==> src/rtl/nand_flash_pkg.sv <==
// Shared definitions for the small-page NAND flash reader and writer:
// command opcodes, reader state encoding and address-cycle helpers.
package nand_flash_pkg;

  localparam logic [7:0] CMD_READ0        = 8'h00;
  localparam logic [7:0] CMD_READ1        = 8'h01;
  localparam logic [7:0] CMD_PROG         = 8'h80;
  localparam logic [7:0] CMD_PROG_CONFIRM = 8'h10;

  localparam int ADDR_CYCLES = 3;
  localparam int TIMER_W     = 16;

  localparam logic [3:0] RD_ST_IDLE       = 4'd0;
  localparam logic [3:0] RD_ST_CMD_1      = 4'd1;
  localparam logic [3:0] RD_ST_CMD_2      = 4'd2;
  localparam logic [3:0] RD_ST_CMD_3      = 4'd3;
  localparam logic [3:0] RD_ST_ADDR       = 4'd4;
  localparam logic [3:0] RD_ST_WAIT_BUSY  = 4'd5;
  localparam logic [3:0] RD_ST_WAIT_READY = 4'd6;
  localparam logic [3:0] RD_ST_RD_LOW     = 4'd7;
  localparam logic [3:0] RD_ST_RD_OUT     = 4'd8;
  localparam logic [3:0] RD_ST_RD_HIGH    = 4'd9;
  localparam logic [3:0] RD_ST_FINISH     = 4'd10;

  typedef enum logic [3:0] {
    S_IDLE       = RD_ST_IDLE,
    S_CMD_1      = RD_ST_CMD_1,
    S_CMD_2      = RD_ST_CMD_2,
    S_CMD_3      = RD_ST_CMD_3,
    S_ADDR       = RD_ST_ADDR,
    S_WAIT_BUSY  = RD_ST_WAIT_BUSY,
    S_WAIT_READY = RD_ST_WAIT_READY,
    S_RD_LOW     = RD_ST_RD_LOW,
    S_RD_OUT     = RD_ST_RD_OUT,
    S_RD_HIGH    = RD_ST_RD_HIGH,
    S_FINISH     = RD_ST_FINISH
  } reader_state_t;

  // Column cycle is always 0; row bytes come from the page-aligned byte address.
  function automatic logic [7:0] read_addr_byte(input logic [1:0] idx, input logic [23:0] addr);
    case (idx)
      2'd0:    return 8'h00;
      2'd1:    return addr[16:9];
      default: return {1'b0, addr[23:17]};
    endcase
  endfunction

endpackage

==> src/rtl/nand_flash_reader_state_machine_timer.sv <==
// Loadable down-counter with a zero flag, shared by the RE low/high and
// busy-timeout intervals of the flash reader.
module nand_strobe_timer #(
  parameter int W = 16
) (
  input  logic         clk,
  input  logic         rst,
  input  logic         load,
  input  logic [W-1:0] load_value,
  output logic         zero
);

  logic [W-1:0] count;

  always_ff @(posedge clk) begin
    if (rst) begin
      count <= '0;
    end else if (load) begin
      count <= load_value;
    end else if (count != '0) begin
      count <= count - W'(1);
    end
  end

  assign zero = (count == '0);

endmodule

==> src/rtl/nand_flash_reader_state_machine.sv <==
// Sequential page reader for the small-page NAND array: command, three address
// cycles, tR wait, then RE-strobed bytes delivered over valid/ready.
module nand_flash_reader_state_machine
  import nand_flash_pkg::*;
#(
  parameter int          PAGE_BYTES   = 512,
  parameter logic [23:0] TOTAL_BYTES  = 24'h40000,
  parameter int          RE_LOW       = 2,
  parameter int          RE_HIGH      = 2,
  parameter int          BUSY_TIMEOUT = 16
) (
  input  logic        clk,
  input  logic        rst,
  input  logic        en,
  output logic        F_CLE_B,
  output logic        F_ALE_B,
  output logic        F_WEN_B,
  output logic        F_REN_B,
  output logic [7:0]  F_DIO_out,
  output logic        F_DIO_oe,
  input  logic [7:0]  F_DIO_in,
  input  logic        F_RB_B,
  output logic [7:0]  rd_data,
  output logic        rd_valid,
  input  logic        rd_ready,
  output logic [23:0] address_count,
  output logic        done
);

  localparam int PAGE_W = $clog2(PAGE_BYTES);

  reader_state_t        state;
  logic [PAGE_W-1:0]    page_byte;
  logic [1:0]           addr_idx;
  logic                 addr_phase;
  logic                 timer_load;
  logic [TIMER_W-1:0]   timer_value;
  logic                 timer_zero;
  logic                 handshake;

  assign handshake = rd_valid && rd_ready;

  // Each interval is loaded with length-1 on the edge that enters its state,
  // so the zero flag marks the final cycle of that interval.
  always_comb begin
    timer_load  = 1'b0;
    timer_value = '0;
    case (state)
      S_ADDR: begin
        if (addr_phase && addr_idx == 2'(ADDR_CYCLES - 1)) begin
          timer_load  = 1'b1;
          timer_value = TIMER_W'(BUSY_TIMEOUT - 1);
        end
      end
      S_WAIT_READY: begin
        if (F_RB_B) begin
          timer_load  = 1'b1;
          timer_value = TIMER_W'(RE_LOW - 1);
        end
      end
      S_RD_OUT: begin
        if (handshake) begin
          timer_load  = 1'b1;
          timer_value = TIMER_W'(RE_HIGH - 1);
        end
      end
      S_RD_HIGH: begin
        if (timer_zero && page_byte != '0) begin
          timer_load  = 1'b1;
          timer_value = TIMER_W'(RE_LOW - 1);
        end
      end
      default: ;
    endcase
  end

  nand_strobe_timer #(.W(TIMER_W)) u_timer (
    .clk        (clk),
    .rst        (rst),
    .load       (timer_load),
    .load_value (timer_value),
    .zero       (timer_zero)
  );

  always_ff @(posedge clk) begin
    if (rst) begin
      state         <= S_IDLE;
      F_CLE_B       <= 1'b0;
      F_ALE_B       <= 1'b0;
      F_WEN_B       <= 1'b1;
      F_REN_B       <= 1'b1;
      F_DIO_out     <= 8'h00;
      F_DIO_oe      <= 1'b0;
      rd_data       <= 8'h00;
      rd_valid      <= 1'b0;
      address_count <= 24'd0;
      done          <= 1'b0;
      page_byte     <= '0;
      addr_idx      <= 2'd0;
      addr_phase    <= 1'b0;
    end else begin
      case (state)
        S_IDLE: begin
          if (address_count >= TOTAL_BYTES) begin
            state <= S_FINISH;
            done  <= 1'b1;
          end else if (en) begin
            state     <= S_CMD_1;
            F_CLE_B   <= 1'b1;
            F_DIO_oe  <= 1'b1;
            F_DIO_out <= CMD_READ0;
          end
        end
        S_CMD_1: begin
          state   <= S_CMD_2;
          F_WEN_B <= 1'b0;
        end
        S_CMD_2: begin
          state   <= S_CMD_3;
          F_WEN_B <= 1'b1;
        end
        S_CMD_3: begin
          state      <= S_ADDR;
          F_CLE_B    <= 1'b0;
          F_ALE_B    <= 1'b1;
          F_WEN_B    <= 1'b0;
          F_DIO_out  <= read_addr_byte(2'd0, address_count);
          addr_idx   <= 2'd0;
          addr_phase <= 1'b0;
        end
        // Two cycles per address byte: WE low, then WE high with data held.
        S_ADDR: begin
          if (!addr_phase) begin
            F_WEN_B    <= 1'b1;
            addr_phase <= 1'b1;
          end else if (addr_idx == 2'(ADDR_CYCLES - 1)) begin
            state     <= S_WAIT_BUSY;
            F_ALE_B   <= 1'b0;
            F_DIO_oe  <= 1'b0;
            F_DIO_out <= 8'h00;
          end else begin
            addr_idx   <= addr_idx + 2'd1;
            addr_phase <= 1'b0;
            F_WEN_B    <= 1'b0;
            F_DIO_out  <= read_addr_byte(addr_idx + 2'd1, address_count);
          end
        end
        S_WAIT_BUSY: begin
          if (!F_RB_B || timer_zero) state <= S_WAIT_READY;
        end
        S_WAIT_READY: begin
          if (F_RB_B) begin
            state   <= S_RD_LOW;
            F_REN_B <= 1'b0;
          end
        end
        S_RD_LOW: begin
          if (timer_zero) begin
            state    <= S_RD_OUT;
            F_REN_B  <= 1'b1;
            rd_data  <= F_DIO_in;
            rd_valid <= 1'b1;
          end
        end
        S_RD_OUT: begin
          if (handshake) begin
            state     <= S_RD_HIGH;
            rd_valid  <= 1'b0;
            page_byte <= page_byte + PAGE_W'(1);
            if (address_count < TOTAL_BYTES) address_count <= address_count + 24'd1;
          end
        end
        S_RD_HIGH: begin
          if (timer_zero) begin
            if (page_byte == '0) begin
              state <= S_IDLE;
            end else begin
              state   <= S_RD_LOW;
              F_REN_B <= 1'b0;
            end
          end
        end
        S_FINISH: begin
          done     <= 1'b1;
          F_CLE_B  <= 1'b0;
          F_ALE_B  <= 1'b0;
          F_WEN_B  <= 1'b1;
          F_REN_B  <= 1'b1;
          F_DIO_oe <= 1'b0;
        end
        default: state <= S_IDLE;
      endcase
    end
  end

endmodule
==> config.mk <==
export PLATFORM = ihp-sg13g2
export DESIGN_NAME = nand_flash_reader_state_machine
export DESIGN_NICKNAME = d
export VERILOG_FILES = /design/src/rtl/nand_flash_pkg.sv /design/src/rtl/nand_flash_reader_state_machine_timer.sv /design/src/rtl/nand_flash_reader_state_machine.sv
export SDC_FILE = /design/constraint.sdc
export NUM_CORES = 1
export LEC_CHECK = 0
export BUFFER_PORTS_ARGS = -buffer_cell sg13g2_buf_2
export CORE_ASPECT_RATIO = 1.1
export CORE_MARGIN = 17
export CORE_UTILIZATION = 52
export CTS_CLUSTER_SIZE = 7
export DETAILED_ROUTE_END_ITERATION = 8
export PLACE_DENSITY = 0.78
export SYNTH_ARGS = -nofsm -noshare
export SYNTH_HDL_FRONTEND = slang
export SYNTH_SLANG_ARGS = --single-unit
==> constraint.sdc <==
create_clock -name clk -period 1.35 [get_ports clk]
set_input_delay 0.3375 -clock clk [delete_from_list [all_inputs] [get_ports clk]]
set_output_delay 0.3375 -clock clk [all_outputs]
set_load 0.005 [all_outputs]
==> summary.md, run 1 <==
| Metric | Value |
|---|---|
| TritonCTS buffer count | `17` |
| Area delta synth->final | `30.1%` |
| Setup Skew | `0.00360 ns` |
| All-layer global routing usage | `8.52%` |
| Max cap viols | `0` |
| CP max stage delay | `0.23 ns` |
| Crit Reg-Reg Endpoint | `address_count[16]` |
| Max-slew headroom | `89.4%` |
| Startpoint Class | `register` |
| Clock latency on the worst-skew pair | `0.34 ns` |
| Slew @ Worst Pin | `0.265 ns` |
| Max-fanout violation count | `1` |
| Synthesized area per cell | `16.2 sq um` |
| Final net count | `700` |
| Ports | `60` |
| Finished Layout Cells | `686` |
| Pins Over Slew Limit | `0` |
| Mapped cell area | `7540 sq um` |
| Antenna violations before repair | `0` |
| Crit share post-route | `109%` |
| Leakage | `305 nW` |
| Total gr overflow | `0` |
| Routability cong. | `0.490` |
| GR Util Metal2 | `23.7%` |
| Worst hold stages | `3` |
| Yosys Warn Count | `1` |
| Setup TNS | `-0.544 ns` |
| Number of port buffers | `59` |
| Unrepaired setup endpoints after global routing | `true` |
| Antenna diodes | `0` |
| # clock sinks | `79` |
| H-tree depth | `4` |
| Final Setup Violations | `15` |
| Die area | `23900 sq um` |
| Detailed Place HPWL | `11200 um` |
| Chip Width | `149 um` |
| Starting Density | `54.6%` |
| DRT iter0 DRCs | `262` |
| PnR worst setup slack | `-0.123 ns` |
| Max clock buf depth | `2` |
| Drt via density | `5.39` |
| First-pass GRT wire length | `23300 um` |
| Status | `complete, but fails checks` |
| CTS Hold Bufs | `0` |
| Seq/Total Area, Yosys | `51.3%` |
| CTS tree | `done` |
| Hold Path End | `rd_data[7]` |
| Register-to-Register Path Depth | `8` |
| CORE AREA | `13800 sq um` |
| Min Hold Slack | `0.179 ns` |
| Register bit total from synthesis | `79` |
| Synth Flop Type | `dfrbpq_1` |
| # DRC | `0` |
| CP Capture Type | `register` |
| Vias in the first global route | `3609` |
| Cell Rows | `32` |
| FF-to-FF Start | `address_count[19]` |
| Min-delay worst type | `in2reg` |
| Wire per inst | `21.8 um` |
| Slowest CP cell | `or4_1` |
| Achievable frequency | `0.679 GHz` |
| WS Path Type | `reg2reg` |
| HP Start | `F_DIO_in[7]` |
| Post-DP Area | `9030 sq um` |
| Gr busiest metal | `Metal2` |
| Setup slack, reg-to-reg | `-0.12 ns` |
| Placed Cells | `648` |
| Root buffer cell | `buf_4` |
| ANT nets after route | `0` |
| Fin crit period | `1.47 ns` |
| Final hold viol count | `0` |
| Worst EP required | `1.56 ns` |
| Largest net degree at the start of global routing | `17` |
| Post-layout instance area | `9810 sq um` |
| PwrDens | `642 nW/um^2` |
| Crit path DAT | `1.69 ns` |
| Unique masters post-synth | `34` |
| First drt pass iteration count | `4` |
| Critical Path Fanout Max | `3` |
| Worst-path clk slew | `0.04 ns` |
| Failing checks | `fanout limit, setup timing` |
| Vias | `3695` |
| Highest-count cells in the layout ignoring fill and taps | `buf_1, tiehi, dfrbpq_1` |
| Metal3 usage | `11.7%` |
| Fraction of layout cells with a size suffix above 1 | `19.0%` |
| Die height | `160 um` |
| Max IR drop VDD | `0.0127 V` |
| Commonest non-fill, non-tap cell in the layout | `buf_1` |
| Routed wire length | `15000 um` |
| N_taps | `0` |
| Synth Instances | `465` |
| CP Cell Sequence | `or4_1, nor3_2, nand4_1, buf_2, nor3_2, buf_2, nand3_1, mux2_1` |
| GR Util Metal4 | `0%` |
==> metrics by stage <==
step | utilization [%] | power [mW] | setup WS (ns)
after floorplan | - | 4.36 | -0.0241
after global placement | 65.3 | 4.67 | -0.0589
after detailed placement | 65.3 | 4.71 | -0.103
after CTS | 69.1 | 6.23 | -0.0593
after global routing | 71.0 | 6.59 | -0.180
final | 71.0 | 6.30 | -0.123
==> power breakdown <==
part / internal, mW / switching [mW]
Combinational: 0.627 / 0.670
Clock: 0.895 / 0.588
Sequential: 3.42 / 0.106
==> synth_stat cells (3+ instances only) <==
cell type / count / area, sq um
dfrbpq_1: 79 / 3870
nand2_1: 57 / 414
nor2_1: 48 / 348
a21oi_1: 39 / 354
buf_1: 24 / 174
xnor2_1: 23 / 334
inv_1: 22 / 120
o21ai_1: 19 / 172
nor2b_1: 15 / 136
nor4_1: 14 / 152
nor3_1: 13 / 118
nand3b_1: 12 / 152
and2_1: 11 / 99.8
mux2_1: 10 / 181
nand2b_1: 10 / 90.7
nand4_1: 10 / 109
nand3_1: 9 / 81.6
xor2_1: 8 / 116
or2_1: 7 / 63.5
a21o_1: 5 / 63.5
a22oi_1: 4 / 43.4
and3_1: 4 / 50.8
buf_2: 4 / 36.3
buf_4: 3 / 43.5
nor3_2: 3 / 49.0
==> cells by family after synthesis <==
group / Yosys count / share of synthesized area (%)
and+or+nand+nor: 222 / 26.4
DFF: 79 / 51.3
AOI/OAI and AO/OA: 68 / 8.58
buffers and inverters: 53 / 4.95
xor gates and xnor gates: 31 / 5.96
muxes: 11 / 2.67
other: 1 / 0.0962
==> worst max-delay path by stage <==
stage,startpoint,end,slack (ns)
after floorplan,rd_ready,address_count[17],-0.02
after global placement,rd_ready,address_count[13],-0.06
after detailed placement,rd_ready,address_count[11],-0.10
after CTS,address_count[20],address_count[16],-0.06
after global routing,address_count[19],address_count[16],-0.18
final,address_count[19],address_count[16],-0.12
==> routing by layer <==
layer	vias to the layer above	wire (um)
Metal5	-	0
Metal4	0	527
Metal3	92	5640
Metal2	1612	8790
Metal1	1991	-
==> flip-flops by register name, summed over array words and instances (netlist names) <==
register       count
F_ALE_B            1
F_CLE_B            1
F_DIO_oe           1
F_DIO_out          8
F_REN_B            1
F_WEN_B            1
addr_idx           2
addr_phase         1
address_count     24
done               1
page_byte          9
rd_data            8
rd_valid           1
state              4
u_timer.count     16
==> cell type report <==
cell class,instances,area (sq um)
Clock buffer,17,392
Clock inverter,1,5.44
Fill cell,650,4000
Inverter,22,120
Multi-Input combinational cell,332,3470
Sequential cell,79,3880
Tie cell,79,573
Timing Repair Buffer,156,1380
==> critical path, delay by kind of cell, from the launching register on <==
| kind | cells | cell delay, ns |
|---|---|---|
| simple gates | 5 | 0.74 |
| buf+inv | 2 | 0.26 |
| flops | 1 | 0.18 |
| mux | 1 | 0.17 |
==> repair_timing <==
action / CTS / global route
gates resized for setup: 7 / 31
pin swaps: 6 / 38
setup buffers: 10 / 10
gates cloned: 0 / 0
endpoints found under the setup margin: 20 / 50
Note: power is estimated with default switching activity, not from simulation.
==> inputs of run 2 (changes only) <==
--- a/config.mk
+++ b/config.mk
@@ -5,6 +5,7 @@
 export SDC_FILE = /design/constraint.sdc
 export NUM_CORES = 1
 export LEC_CHECK = 0
+export ABC_AREA = 1
 export BUFFER_PORTS_ARGS = -buffer_cell sg13g2_buf_2
 export CORE_ASPECT_RATIO = 1.1
 export CORE_MARGIN = 17
==> run 2 against run 1 <==
  * The run still ends with fanout limit, setup timing unresolved
  * Synthesized cell count increased by 6.5%
  * Core utilization increased by 1.2 points
  * Via count increased by 5.6%
  * Combinational power increased by 38%
  * Clock skew about the same
==> summary.md, run 2 <==
| Metric | Value |
|---|---|
| Status | `complete, but fails checks` |
| Failing checks | `fanout limit, setup timing` |
| Wire per inst | `18.8 um (-14%)` |
| Register bit total from synthesis | `79 (unchanged)` |
| WS Path Type | `reg2reg` |
| Area leader, netlist | `dfrbpq_1` |
| Multiplexer share of the synthesized area | `0% (-2.7 points)` |
| Placed Cells | `694 (+7.1%)` |
| Ports | `60 (unchanged)` |
| Final Setup Violations | `1 (-14)` |
| Yosys Warn Count | `1 (unchanged)` |
| Starting Density | `53.9% (-0.70 points)` |
| Max cap viols | `0 (unchanged)` |
| Drt via density | `5.21 (-3.3%)` |
| Multi-input gate area | `3130 sq um (-10%)` |
| Die area | `23400 sq um (-2.0%)` |
| All-layer global routing usage | `8.10% (-0.42 points)` |
| # DRC | `0 (unchanged)` |
| Vias in the first global route | `3705 (+2.7%)` |
| CP max stage delay | `0.21 ns (-0.02 ns)` |
| CP Cell Sequence | `nor2_2, nand3_1, nor2_2, buf_1, inv_2, nor2_2, and3_1, nand2_2, nor2b_2, nand2_2, inv_1, nor2_1, nor3_1` |
| Largest net degree at the start of global routing | `17 (unchanged)` |
| Setup WS pre-CTS | `-0.110 ns (-0.00769 ns)` |
| Slew @ Worst Pin | `0.326 ns (+0.0604 ns)` |
| Top Registers | `address_count: 24 flops, u_timer.count: 16 flops, page_byte: 9 flops` |
| FF+latch area | `3890 sq um (+0.42%)` |
| Worst-path clk slew | `0.03 ns (about the same)` |
| Achievable frequency | `0.731 GHz (+7.7%)` |
| Fin crit period | `1.37 ns (-0.106 ns)` |
| Synth area leaders | `dfrbpq_1, nand2_1, nor2_1, a21oi_1, o21ai_1` |
| Register-to-Register Path Depth | `13 (+5)` |
| DRT iter0 DRCs | `213 (-19%)` |
| H-tree depth | `4 (unchanged)` |
| Final net count | `763 (+9.0%)` |
| Pins Over Slew Limit | `0 (unchanged)` |
| Finished Layout Cells | `749 (+9.2%)` |
| Setup crit start | `state[1]` |
| Synthesized area per cell | `14.9 sq um (-8.4%)` |
| ANT nets after route | `0 (unchanged)` |
| Crit path DAT | `1.56 ns (-0.13 ns)` |
| Fraction of layout cells with a size suffix above 1 | `23.4% (+4.4 points)` |
| Simple-Gate Fraction of Synth Area | `27.0% (+0.56 points)` |
| Startpoint Class | `register` |
| Max clock buf depth | `2 (unchanged)` |
| Slowest CP cell | `dfrbpq_2` |
| Post-synth top area share | `52.6% (+1.3 points)` |
| Critical Path Fanout Max | `4 (+1)` |
| Die height | `159 um (-1.0%)` |
| Clock latency on the worst-skew pair | `0.33 ns (about the same)` |
| Setup Skew | `0.00372 ns (+0.000123 ns)` |
| Xor and xnor area share after synthesis | `1.78% (-4.2 points)` |
| Unique masters post-synth | `30 (-12%)` |
| Post-synthesis compound-gate area fraction | `11.3% (+2.7 points)` |
| Detailed Place HPWL | `10500 um (-6.1%)` |
| Leakage | `291 nW (-4.7%)` |
| CORE AREA | `13600 sq um (-1.3%)` |
| CP endpoint | `page_byte[7]` |
| Synth Flop Type | `dfrbpq_1` |
| PwrDens | `717 nW/um^2 (+12%)` |
| Min Hold Slack | `0.169 ns (-0.0102 ns)` |
| Max-fanout violation count | `1 (unchanged)` |
| Cell Rows | `32 (unchanged)` |
| Highest-count cells in the layout ignoring fill and taps | `buf_1, tiehi, buf_2` |
| Chip Width | `147 um (-0.98%)` |
| Final hold viol count | `0 (unchanged)` |
| Antenna violations before repair | `0 (unchanged)` |
| Unrepaired setup endpoints after global routing | `true` |
| Routed wire length | `14100 um (-5.6%)` |
| Total gr overflow | `0 (unchanged)` |
| Max FFs per register | `24 (unchanged)` |
| Number of port buffers | `59 (unchanged)` |
| Commonest non-fill, non-tap cell in the layout | `buf_1` |
| N_taps | `0 (unchanged)` |
| Most common cell in the netlist | `dfrbpq_1` |
| FF-to-FF Start | `state[1]` |
| Root buffer cell | `buf_4` |
| Post-DP Area | `8880 sq um (-1.7%)` |
| Post-layout instance area | `9860 sq um (+0.46%)` |
| Worst EP required | `1.54 ns (-0.02 ns)` |
| Routability cong. | `0.500 (+2.2%)` |
| CTS Hold Bufs | `0 (unchanged)` |
| CP Capture Type | `register` |
| Mapped cell area | `7350 sq um (-2.5%)` |
| Core Util, Final | `72.3% (+1.2 points)` |
| Largest family of logic cells by synthesized area | `simple AND/OR/NAND/NOR gates` |
| Max-slew headroom | `87.0% (-2.4 points)` |
| Crit share post-route | `101% (-7.8 points)` |
| Most frequent CP cell | `nor2_2` |
| Max IR drop VDD | `0.0159 V (+25%)` |
| # clock sinks | `79 (unchanged)` |
| PnR worst setup slack | `-0.0174 ns (+0.106 ns)` |
| Antenna diodes | `0 (unchanged)` |
| Vias | `3901 (+5.6%)` |
| TritonCTS buffer count | `17 (unchanged)` |
| Reg with most FFs | `address_count` |
| Min-delay worst type | `in2reg` |
| Seq/Total Area, Yosys | `52.6% (+1.3 points)` |
| Crit Reg-Reg Endpoint | `page_byte[7]` |
| Setup slack, reg-to-reg | `-0.02 ns (+0.11 ns)` |
| Area delta synth->final | `34.1%` |
| Setup TNS | `-0.0174 ns (+0.527 ns)` |
| First-pass GRT wire length | `22300 um (-4.1%)` |
| First drt pass iteration count | `4 (unchanged)` |
| Most instantiated cells after synthesis | `dfrbpq_1, nand2_1, nor2_1, inv_1, a21oi_1` |
| CTS tree | `done` |
| Fillers | `654 (+0.62%)` |
| Synth Instances | `495 (+6.5%)` |
| Design Power | `7.07 mW (+12%)` |
| Worst hold stages | `3 (unchanged)` |
[run 2: cell types whose count changed after synthesis, moves of 15 or more]
cell | previous run | this run
buf_1 | 24 | 9
nor3_1 | 13 | 29
xnor2_1 | 23 | 6
o21ai_1 | 19 | 39
inv_1 | 22 | 64
nor2_1 | 48 | 65
[run 2: worst min path at each step]
stage / slack, ns / endpoint / startpoint
detailed placement: 0.27 / u_timer.count[15] / u_timer.count[15]
global placement: 0.28 / u_timer.count[15] / u_timer.count[15]
finish: 0.17 / rd_data[2] / F_DIO_in[2]
global route: 0.14 / rd_data[2] / F_DIO_in[2]
CTS: 0.16 / rd_data[5] / F_DIO_in[5]
floorplan: 0.26 / u_timer.count[15] / u_timer.count[15]
[run 2: layout make-up]
cell class              count  share of cell area, %
clock inverters             1                 0.0552
inverters                  68                   3.97
clock buffers              17                   3.97
tie cells                  79                   5.82
repair buffers            172                   15.0
flip-flops and latches     79                   39.5
multi-input cells         333                   31.7
[run 2: logic make-up (layout without fill, tap and decap cells)]
kind of cell | Yosys count | count (layout)
flip-flops | 79 | 79
buffers and inverters | 82 | 258
XOR/XNOR | 9 | 9
other | 1 | 79
AO/OA/AOI/OAI | 91 | 91
AND/OR/NAND/NOR | 233 | 233
[run 2: per-layer routing]
| metal | vias up | routed length (um) | global-route usage (%) |
|---|---|---|---|
| Metal2 | 1682 | 8040 | 21.8 |
| Metal4 | 0 | 594 | 0.0576 |
| Metal3 | 112 | 5480 | 11.7 |
| Metal1 | 2107 | - | - |
| Metal5 | - | 0 | 0 |
[run 2: repair_timing]
item                                    4_1_cts  5_1_grt
gates resized for setup                       3       75
setup buffers                                 0       38
pin swaps                                     0       24
endpoints found under the setup margin       13       53
[run 2: critical path: cells and delay by family (launching register included)]
| family | cells | cell delay [ns] |
|---|---|---|
| buffers and inverters | 3 | 0.20 |
| and+or+nand+nor | 10 | 0.84 |
| DFF | 1 | 0.21 |
[run 2: where the power goes]
part | total (mW) | switching [mW] | internal, mW
Combinational | 1.80 | 1.00 | 0.795
Sequential | 3.79 | 0.132 | 3.66
Clock | 1.48 | 0.587 | 0.894
==> inputs of run 3 (changes only) <==
--- a/config.mk
+++ b/config.mk
@@ -6,7 +6,7 @@
 export NUM_CORES = 1
 export LEC_CHECK = 0
 export ABC_AREA = 1
-export BUFFER_PORTS_ARGS = -buffer_cell sg13g2_buf_2
+export BUFFER_PORTS_ARGS = -buffer_cell sg13g2_buf_4
 export CORE_ASPECT_RATIO = 1.1
 export CORE_MARGIN = 17
 export CORE_UTILIZATION = 52
==> run 3 against run 2 <==
  * The flow still finishes with violations (fanout limit, setup timing)
  * First-iteration DRC count down 12%
  * Core utilization up 2.5 points
  * Clock skew rose by 0.0014 ns
  * Fmax shrank 0.74%
  * Setup slack worse by 0.010 ns
  * Combinational power is 4% higher
  * Largest cell class unchanged
  * Design area grew 3.5%
  * Via count decreased by 0.18%
  * Final cell count fell by 0.27%
  * Non-clock buffer count down 2
  * Highest routed layer unchanged
  * Critical endpoint is now address_count[11]
  * Worst hold slack worse by 0.0018 ns
==> summary.md, run 3 (synthesis gave the netlist of run 2 again) <==
| Metric | Value |
|---|---|
| Min-delay worst type | `in2reg` |
| Commonest non-fill, non-tap cell in the layout | `buf_1` |
| All-layer global routing usage | `8.44% (+0.34 points)` |
| CORE AREA | `13600 sq um (unchanged)` |
| CTS tree | `done` |
| Worst EP required | `1.55 ns (about the same)` |
| FF+latch area | `3890 sq um (unchanged)` |
| Post-layout instance area | `10200 sq um (+3.5%)` |
| Unrepaired setup endpoints after global routing | `true` |
| Top Registers | `address_count: 24 flops, u_timer.count: 16 flops, page_byte: 9 flops` |
| Vias | `3894 (-0.18%)` |
| Sw Ratio | `24.3% (about the same)` |
| Design Power | `7.17 mW (+1.5%)` |
| ANT nets after route | `0 (unchanged)` |
| Number of port buffers | `59 (unchanged)` |
| Final net count | `761 (-0.26%)` |
| Fillers | `610 (-6.7%)` |
| Crit path DAT | `1.58 ns (+0.02 ns)` |
| GR Util Metal4 | `0% (-0.058 points)` |
| Highest-count cells in the layout ignoring fill and taps | `buf_1, tiehi, dfrbpq_1` |
| Final Setup Violations | `4 (+3)` |
| DRT iter0 DRCs | `187 (-12%)` |
| Starting Density | `53.9% (unchanged)` |
| Register-to-Register Path Depth | `11 (-2)` |
| Antenna diodes | `0 (unchanged)` |
| Drt via density | `5.21 (about the same)` |
| Chip Width | `147 um (unchanged)` |
| Reg with most FFs | `address_count` |
| H-tree depth | `4 (unchanged)` |
| Sw Pwr | `1.75 mW (+1.5%)` |
| PwrDens | `703 nW/um^2 (-1.9%)` |
| GR Util Metal2 | `22.4% (+0.60 points)` |
| Max clock buf depth | `2 (unchanged)` |
| Clock network fraction of design power | `20.8% (-0.2 points)` |
| Max-fanout violation count | `1 (unchanged)` |
| Worst-path clk slew | `0.03 ns (about the same)` |
| Max cap viols | `0 (unchanged)` |
| Sequential power share | `53.0% (-0.7 points)` |
| Critical Path Fanout Max | `3 (-1)` |
| Fraction of layout cells with a size suffix above 1 | `25.0% (+1.7 points)` |
| Wire per inst | `19.7 um (+4.7%)` |
| Slew @ Worst Pin | `0.303 ns (-0.0224 ns)` |
| Final hold viol count | `0 (unchanged)` |
| Internal Power | `5.43 mW (+1.5%)` |
| Max-slew headroom | `87.9% (+0.89 points)` |
| Status | `complete, but fails checks` |
| Setup Skew | `0.00509 ns (+0.00137 ns)` |
| Core Util, Final | `74.8% (+2.5 points)` |
| Largest net degree at the start of global routing | `17 (unchanged)` |
| Failing checks | `fanout limit, setup timing` |
| Detailed Place HPWL | `11000 um (+4.2%)` |
| # DRC | `0 (unchanged)` |
| Pins Over Slew Limit | `0 (unchanged)` |
| Root buffer cell | `buf_4` |
| First-pass GRT wire length | `22900 um (+2.6%)` |
| Leakage | `285 nW (-2.2%)` |
| Routed wire length | `14700 um (+4.4%)` |
| Max FFs per register | `24 (unchanged)` |
| First drt pass iteration count | `4 (unchanged)` |
| Worst hold stages | `3 (unchanged)` |
| Die height | `159 um (unchanged)` |
| Achievable frequency | `0.726 GHz (-0.74%)` |
| Post-DP Area | `9250 sq um (+4.2%)` |
| CP Capture Type | `register` |
| # clock sinks | `79 (unchanged)` |
| CTS Hold Bufs | `0 (unchanged)` |
| Crit share post-route | `102% (+0.76 points)` |
| Cell Rows | `32 (unchanged)` |
| Die area | `23400 sq um (unchanged)` |
| Ports | `60 (unchanged)` |
| Total gr overflow | `0 (unchanged)` |
| WS Path Type | `reg2reg` |
| Logic pwr share | `26.3% (+0.9 points)` |
| Antenna violations before repair | `0 (unchanged)` |
| Multi-input gate area | `3150 sq um (+0.81%)` |
| TritonCTS buffer count | `17 (unchanged)` |
| Setup slack, reg-to-reg | `-0.03 ns (about the same)` |
| Max IR drop VDD | `0.0114 V (-28%)` |
| Routability cong. | `0.499 (-0.20%)` |
| Metal3 usage | `12.5% (+0.78 points)` |
| Gr busiest metal | `Metal2` |
| Area delta synth->final | `38.8%` |
| Startpoint Class | `register` |
| Vias in the first global route | `3878 (+4.7%)` |
| Clock latency on the worst-skew pair | `0.34 ns (about the same)` |
| PnR worst setup slack | `-0.0277 ns (-0.0103 ns)` |
| N_taps | `0 (unchanged)` |
| Fin crit period | `1.38 ns (+0.0103 ns)` |
run 3: cell types whose count changed in the layout (fill, tap and decap cells not counted), moves of 3 or more:
cell     change
a21oi_2      +6
nand2_1      -3
a21oi_1      -6
buf_2       -52
buf_4       +58
buf_1        -8
nand2_2      +3
run 3: final cells by class:
type,count,area share [%]
timing repair buffer,170,17.5
clock buffer,17,3.84
tie,79,5.62
multi-input combinational,333,30.9
clock inverter,1,0.0533
sequential,79,38.1
inverter,68,3.91
run 3: routing by layer:
layer	share of wire [%]	vias to the layer above	wire length, um
Metal1	-	2106	-
Metal2	58	1701	8480
Metal3	39	87	5820
Metal4	3.0	0	438
Metal5	0	-	0
run 3: critical path, stage by stage, from the launching register on:
cell and delay (ns):
dfrbpq_2 0.19, nor2_2 0.05, nand3_1 0.10, nor3_2 0.17
nand2_2 0.11, nor2b_2 0.07, nand3b_1 0.13, nor2_2 0.10
nand2_2 0.06, nor2_2 0.07, xnor2_1 0.09, nor2_1 0.09
run 3: repair_timing:
action	in CTS	in global routing
resized for setup	5	86
pin swaps	0	38
setup endpoints to repair	6	46
setup buffers	0	28
run 3: final timing paths:
| kind | from | to |
|---|---|---|
| worst min-delay path | F_DIO_in[0] | rd_data[0] |
| worst min register to register | address_count[22] | address_count[22] |
| worst max-delay path | address_count[18] | address_count[11] |
| worst max register to register | address_count[18] | address_count[11] |
run 3: power by group through the flow:
stage               combinational, mW  sequential (mW)  clock [mW]
finish                           1.88             3.80        1.49
global route                     2.09             3.83        1.61
CTS                              1.53             3.78        1.52
detailed placement               1.51             3.82           0
global placement                 1.47             3.80           0
floorplan                       0.945             3.80           0
run 3: stage by stage:
step | cells | worst slack, ns | hold slack [ns] | TNS, ns
after detailed placement | 702 | -0.0874 | 0.279 | -0.776
final | 747 | -0.0277 | 0.167 | -0.0608
after floorplan | 573 | 0.0474 | 0.262 | 0
after CTS | 720 | 0.00766 | 0.152 | 0
after global routing | 747 | -0.153 | 0.146 | -3.00
after global placement | 702 | -0.0286 | 0.272 | -0.0490
